==> src/rtl/fsm_seq_monitor.sv <==
// Checker for the run controller's 2-bit state bus. It tracks the legal IDLE->RUN->DONE->IDLE cycle,
// pulses on run start and run completion, counts completed runs and latches the first illegal transition.
module fsm_seq_monitor #(
    parameter logic [1:0] IDLE  = 2'b00,
    parameter logic [1:0] RUN   = 2'b01,
    parameter logic [1:0] DONE  = 2'b10,
    parameter int         CNT_W = 8,
    parameter bit         SAT   = 1'b1
) (
    input  logic             clk,
    input  logic             reset,
    input  logic [1:0]       state_in,
    input  logic             clear_err,
    input  logic             count_clr,
    output logic             run_start,
    output logic             run_done,
    output logic [CNT_W-1:0] run_count,
    output logic             err,
    output logic [3:0]       err_info,
    output logic [2:0]       mon_state
);

    typedef enum logic [2:0] {
        SYNC   = 3'd0,
        M_IDLE = 3'd1,
        M_RUN  = 3'd2,
        M_DONE = 3'd3,
        FAULT  = 3'd4
    } mon_state_t;

    mon_state_t       state_q, state_d;
    logic             start_d, done_d, inc, fault_entry;
    logic [1:0]       from_code;
    logic [CNT_W-1:0] count_d;
    logic [3:0]       info_d;

    // NOTE: every signal gets a default before the case so no path leaves one unassigned (no latches).
    always_comb begin
        state_d     = state_q;
        start_d     = 1'b0;
        done_d      = 1'b0;
        inc         = 1'b0;
        fault_entry = 1'b0;
        from_code   = IDLE;
        case (state_q)
            SYNC: begin
                if (state_in == IDLE) state_d = M_IDLE;
            end
            M_IDLE: begin
                from_code = IDLE;
                if (state_in == RUN) begin
                    state_d = M_RUN;
                    start_d = 1'b1;
                end else if (state_in != IDLE) begin
                    fault_entry = 1'b1;
                end
            end
            M_RUN: begin
                from_code = RUN;
                if (state_in == DONE) begin
                    state_d = M_DONE;
                    done_d  = 1'b1;
                end else begin
                    fault_entry = 1'b1;
                end
            end
            M_DONE: begin
                from_code = DONE;
                if (state_in == IDLE) begin
                    state_d = M_IDLE;
                    inc     = 1'b1;
                end else begin
                    fault_entry = 1'b1;
                end
            end
            FAULT: begin
                if (clear_err) state_d = SYNC;
            end
            default: state_d = SYNC;
        endcase
        if (fault_entry) state_d = FAULT;
    end

    // A clear that coincides with a completed run leaves the new run counted.
    always_comb begin
        count_d = run_count;
        if (count_clr) begin
            count_d = inc ? CNT_W'(1) : '0;
        end else if (inc) begin
            if (run_count == {CNT_W{1'b1}}) begin
                count_d = SAT ? run_count : '0;
            end else begin
                count_d = run_count + CNT_W'(1);
            end
        end
    end

    // The diagnostic is written only on entry to FAULT, so later bus activity cannot overwrite it.
    always_comb begin
        info_d = err_info;
        if (fault_entry) begin
            info_d = {from_code, state_in};
        end else if (state_q == FAULT && clear_err) begin
            info_d = 4'b0000;
        end
    end

    // NOTE: sequential state uses non-blocking assignments so all flops update together at the edge.
    always_ff @(posedge clk) begin
        if (reset) begin
            state_q   <= SYNC;
            run_start <= 1'b0;
            run_done  <= 1'b0;
            run_count <= '0;
            err       <= 1'b0;
            err_info  <= 4'b0000;
        end else begin
            state_q   <= state_d;
            run_start <= start_d;
            run_done  <= done_d;
            run_count <= count_d;
            err       <= (state_d == FAULT);
            err_info  <= info_d;
        end
    end

    assign mon_state = state_q;

endmodule
==> config.mk <==
export PLATFORM = asap7
export DESIGN_NAME = fsm_seq_monitor
export DESIGN_NICKNAME = d
export VERILOG_FILES = /design/src/rtl/fsm_seq_monitor.sv
export SDC_FILE = /design/constraint.sdc
export NUM_CORES = 1
export LEC_CHECK = 0
export BUFFER_PORTS_ARGS = -buffer_cell BUFx3_ASAP7_75t_R
export CAP_MARGIN = 5
export CORE_MARGIN = 1
export CORE_UTILIZATION = 47
export CORNER = BC
export DETAILED_ROUTE_END_ITERATION = 6
export PLACE_DENSITY = 0.77
export SETUP_SLACK_MARGIN = 2.0
export SYNTH_ARGS = -nofsm -noshare
export SYNTH_HDL_FRONTEND = slang
export SYNTH_SLANG_ARGS = --single-unit
==> constraint.sdc <==
# times in ps, capacitances in fF
create_clock -name clk -period 170 [get_ports clk]
set_input_delay 8.5 -clock clk [delete_from_list [all_inputs] [get_ports clk]]
set_output_delay 8.5 -clock clk [all_outputs]
set_load 5 [all_outputs]
==> results of run 1 <==
[through the flow]
step	setup TNS, ps	util	setup slack, ps	power (mW)
4_1_cts	0	0.689	4.76	0.296
6_report	0	0.689	5.09	0.296
5_1_grt	0	0.689	2.01	0.302
3_5_place_dp	0	0.649	2.97	0.186
2_1_floorplan	-55.2	-	-15.0	0.175
3_3_place_gp	0	0.649	5.03	0.186
[sequential cells by signal, summed over array words and instances (netlist names)]
signal     count
run_start      1
err_info       4
run_done       1
run_count      8
mon_state      3
[what timing repair did]
| action | CTS | global route |
|---|---|---|
| hold buffers | 7 | 0 |
| resized for setup | 0 | 0 |
| setup endpoints to repair | 0 | 0 |
| endpoints found under the hold margin | 5 | 0 |
[area by class of cell]
| type | count | area share |
|---|---|---|
| multi-input cells | 56 | 0.346 |
| flip-flops and latches | 17 | 0.296 |
| repair buffers | 41 | 0.207 |
| well taps | 36 | 0.0624 |
| inverters | 23 | 0.0616 |
| clock buffers | 4 | 0.0269 |
[how the worst max path moves through the flow]
stage | to | slack (ps)
after floorplan | run_count[6] | -15
after global placement | run_count[6] | 5
after detailed placement | run_count[6] | 3
after CTS | run_count[6] | 5
after global routing | run_count[6] | 2
final | run_count[6] | 5
[power breakdown]
group          switching [mW]  internal (mW)  leakage, nW  total (mW)
registers            0.000943          0.152         2.85       0.153
clock network          0.0496         0.0635        0.359       0.113
logic                  0.0159         0.0141         8.67      0.0299
total                  0.0664          0.229         11.9       0.296
[layer usage]
metal	global-route usage	routed length, µm	share of wire	vias up
M3	0.118	106	0.49	50
M6	0	0	0	0
M5	0.0358	13	0.060	0
M7	0	0	0	-
M2	0.122	81	0.37	504
M4	0.0209	17	0.078	19
M1	-	-	-	407
[worst reg2reg max path, stage by stage, from the launching register on]
cell and delay (ps):
DFFHQNx2 48, INVx3 6, OR5x1 41, OR3x1 33, OAI21x1 11, OA211x2 20
[kinds of logic after synthesis]
kind of cell,after synthesis,share of synthesized area
xor+xnor,3,0.0424
flops,17,0.412
compound gates,18,0.169
simple gates,35,0.271
buf+inv,26,0.105
[layout by cell type, fill, tap and decap left out, types with 2 or more instances in the layout]
cell	instances
BUFx2	10
AND4x1	3
DFFHQNx1	16
AND3x1	4
NOR2x1	6
AO21x1	6
OR3x1	5
XNOR2x1	2
AO32x1	2
BUFx3	34
OA21x2	2
INVx1	22
OA211x2	4
OR5x1	2
OR4x1	3
AND2x2	10
==> flow_summary.yaml, run 1 <==
power:
  irDropWorstVdd_uv: 7710
  p_leak_nw: 11.9
  cellPowerDensity_nw_per_um2: 17600
outcome:
  outcome: "complete, no violations"
synth:
  syn-num-nets: 105
  yosysTopAreaCell: "DFFHQNx1"
  mappedNetlistArea_um2: 12.0
  synth.avg_cell_area_um2: 0.122
  ys_seq_area_frac: 0.412
  ys_ff_latch: 17
  synthDominantCellAreaShare: 0.412
  syn_inst: 99
  synth-main-ff-cell: "DFFHQNx1"
  synthTopCellsByArea: "DFFHQNx1, INVx1, AND2x2, AO21x1, NOR2x1"
  async_reset_ff_frac: 0
  yosys-top-cells-count: "INVx1, DFFHQNx1, AND2x2, AO21x1, NOR2x1"
  synth.most_common_cell: "INVx1"
  synth_cell_types: 24
  yosys_warnings: 1
critical_path:
  crit_buf_inv: 1
  worst_path_largest_cell_delay_ps: 48
  reg2reg_slack_ps: 5
  critical_path.cell_chain: "INVx3 > OR5x1 > OR3x1 > OAI21x1 > OA211x2"
  crit_fanout: 5
  worstSetupPathType: "reg2reg"
  critPathLaunch: "mon_state[2]"
  cp.depth: 5
  start_kind: "flip-flop"
  r2r_cells: 5
  cp.arrival_ps: 191
  reg2reg_from: "mon_state[2]"
  regToRegEndpoint: "run_count[6]"
  crit_family: "simple AND/OR/NAND/NOR gates"
  end_kind: "flip-flop"
  crit_required_ps: 196
  worst_path_max_delay_cell: "DFFHQNx2"
global_routing:
  grt.overflow.total: 0
  grtUsageTotal: 0.0602
  grt_pass1_wl_um: 396
  grt_max_degree: 11
  grt_pass1_vias: 1029
placement:
  place.gp.congestion: 0.504
  dp_cells: 166
  placed_area_um2: 15.8
  hpwl_um: 178
  portBuffers: 23
sta:
  period_needed_ps: 165
  clock_skew_ps: 2.08
  tightest_slew_ps: 37.1
  whs_ps: 3.79
  setup_viol: 0
  max_freq_mhz: 6060
  rsz0062_at_grt: "no"
  finalCritPeriodShare: 0.970
  final_hold_viol_count: 0
  slew_headroom: 0.884
  drv_slew: 0
clocking:
  h-tree-depth: 1
  ctsLongestPathBuffers: 2
  cts_tree: "done"
  cts.sinks: 17
  clk_latency_ps: 33
  postCtsSetupRepairBufs: 0
  clockRootBuffer: "BUFx2"
  clk_pin_slew_ps: 22
  cts_buffers: 3
route:
  ant_nets: 0
  drt_iter0_drc: 20
  routed_wirelength_um: 218
  wire_per_inst_um: 1.23
  vias: 980
  drc: 0
  via_per_inst: 5.54
  first_pass_iters: 2
cells_and_area:
  regArea_um2: 4.97
  nFillCells: 143
  multi_input_comb_area_um2: 5.82
  final_design_area_no_fill_um2: 16.8
  diodes: 0
  fin_nets: 148
  drive_above_1_share: 0.461
  area_growth_pct: 39.6
  fin_cells: 177
worst_hold_path:
  hp-start: "clear_err"
  min_path_type: "in2reg"
  holdPathEnd: "mon_state[2]"
  hold_path_depth: 4
floorplan:
  fp.dieH_um: 7.06
  pin_count: 24
  die_w_um: 7.06
  rows: 18
  die_area_um2: 49.9
  start_util: 0.493
  placeableCoreArea_um2: 24.4
flow_run:
  maxCapViolCount: 0
Power figures use the tool's default switching activity.
==> run 2: changes to the inputs <==
PLACE_DENSITY = 0.76   (was 0.77)
==> run 2 against run 1 <==
  * Largest cell class unchanged
  * Combinational power barely moved
  * Clock skew rose by 0.17 ps
  * Clock-buffer cell count did not move
  * First-iteration DRC count fell by 15%
  * Worst setup slack improved by 0.80 ps
  * Via count rose by 1.2%
  * Cell area fell by 0.95%
  * Clock power fell by 29%
  * Worst hold slack improved by 1.6 ps
  * Final cell count did not move
  * Highest routed layer unchanged
  * Non-clock buffer count did not move
==> flow_summary.yaml, run 2 (synthesized netlist as in run 1, its figures left out) <==
critical_path:
  crit_required_ps: 196
  start_kind: "flip-flop"
  cp.arrival_ps: 190
  reg2reg_slack_ps: 6
  worstSetupPathType: "reg2reg"
  crit_buf_inv: 2
  r2r_cells: 6
  crit_family: "simple AND/OR/NAND/NOR gates"
  crit_fanout: 6
  worst_path_max_delay_cell: "DFFHQNx2"
  worst_path_largest_cell_delay_ps: 48
  end_kind: "flip-flop"
  reg2reg_from: "mon_state[2]"
  regToRegEndpoint: "run_count[1]"
  critical_path.cell_chain: "INVx3 > OR5x1 > BUFx3 > NOR2x1 > AO21x1 > AND3x1"
cells_and_area:
  diodes: 0
  layout_commonest_cell: "BUFx3"
  fin_cells: 177
  fin_nets: 148
  largest_register: "run_count"
  drive_above_1_share: 0.461
  final_cell_mix: "BUFx3, INVx1, DFFHQNx1"
  final_design_area_no_fill_um2: 16.7
  largest_reg_flops: 8
  area_growth_pct: 38.3
flow_run:
  maxCapViolCount: 0
sta:
  final_hold_viol_count: 0
  clock_skew_ps: 2.25
  rsz0062_at_grt: "no"
  slew_headroom: 0.884
  max_freq_mhz: 6090
  setup_viol: 0
  period_needed_ps: 164
  drv_slew: 0
  tightest_slew_ps: 37.0
  finalCritPeriodShare: 0.965
worst_hold_path:
  hp-start: "state_in[0]"
  hold_path_depth: 3
  holdPathEnd: "err_info[0]"
  min_path_type: "in2reg"
floorplan:
  die_w_um: 7.06
  placeableCoreArea_um2: 24.4
  pin_count: 24
  rows: 18
  die_area_um2: 49.9
  fp.dieH_um: 7.06
  start_util: 0.493
global_routing:
  grt_pass1_wl_um: 392
  grt_max_degree: 10
  grtUsageTotal: 0.0606
  grt_pass1_vias: 961
  grt.overflow.total: 0
placement:
  portBuffers: 23
  place.gp.congestion: 0.489
  placed_area_um2: 15.8
  dp_cells: 166
  hpwl_um: 186
clocking:
  cts.sinks: 17
  cts_buffers: 3
  clk_pin_slew_ps: 23
  ctsLongestPathBuffers: 2
  cts_resized: 0
  h-tree-depth: 1
  cts_tree: "done"
  clockRootBuffer: "BUFx2"
  clk_latency_ps: 33
route:
  wire_per_inst_um: 1.30
  first_pass_iters: 2
  drt_iter0_drc: 17
  ant_nets: 0
  via_per_inst: 5.60
  vias: 992
  routed_wirelength_um: 230
  drc: 0
power:
  irDropWorstVdd_uv: 5370
  cellPowerDensity_nw_per_um2: 15800
  p_leak_nw: 11.7
outcome:
  outcome: "complete, no violations"
run 2: cell types whose count changed in the layout (fill, tap and decap cells not counted):
cell and delta:
BUFx12 -1, BUFx2 +1
run 2: layout make-up:
cell class              instances  area (µm²)
fillers                       132        7.76
multi-input cells              56        5.82
flip-flops and latches         17        4.97
repair buffers                 41        3.48
well taps                      36        1.05
inverters                      23        1.04
clock buffers                   4       0.292
run 2: layer usage:
layer  vias up  global-route usage  wire length (µm)  share of wire
M1         406                   -                 -              -
M2         516               0.115                85           0.37
M3          47               0.127               117           0.51
M4          23              0.0209                12          0.052
M5           0              0.0333                15          0.065
M6           0                   0                 0              0
M7           -                   0                 0              0
run 2: timing repair:
| item | in CTS | in global routing |
|---|---|---|
| hold endpoints to repair | 5 | 0 |
| setup endpoints to repair | 1 | 0 |
| setup buffers | 0 | 0 |
| hold buffers | 7 | 0 |
run 2: how the worst max path moves through the flow:
stage	start	to	slack, ps	cells past startpoint
after CTS	mon_state[2]	run_count[1]	7	6
after floorplan	mon_state[2]	run_count[6]	-15	6
after global placement	mon_state[2]	run_count[6]	2	5
after detailed placement	mon_state[2]	run_count[6]	-0.05	5
final	mon_state[2]	run_count[1]	6	6
after global routing	mon_state[2]	run_count[1]	4	6
run 2: worst reg2reg max path, delay by kind of cell (launching register included):
kind | cells | stage delay [ps]
flops | 1 | 48
compound gates | 1 | 15
buf+inv | 2 | 28
simple gates | 3 | 67
run 2: power by group:
part / switching, mW / internal (mW) / total [mW]
Sequential: 0.000954 / 0.152 / 0.153
Clock: 0.0489 / 0.0315 / 0.0804
Combinational: 0.0161 / 0.0141 / 0.0302
Total: 0.0660 / 0.197 / 0.263
run 2: stage by stage:
stage | power (mW) | setup TNS [ps] | hold WS, ps | utilization | setup WS, ps
finish | 0.263 | 0 | 5.35 | 0.682 | 5.89
global route | 0.268 | 0 | 4.80 | 0.682 | 3.96
CTS | 0.263 | 0 | 4.56 | 0.682 | 6.51
detailed placement | 0.186 | -0.0501 | 18.7 | 0.649 | -0.0501
global placement | 0.186 | 0 | 19.2 | 0.649 | 2.29
floorplan | 0.175 | -55.2 | 3.76 | - | -15.0
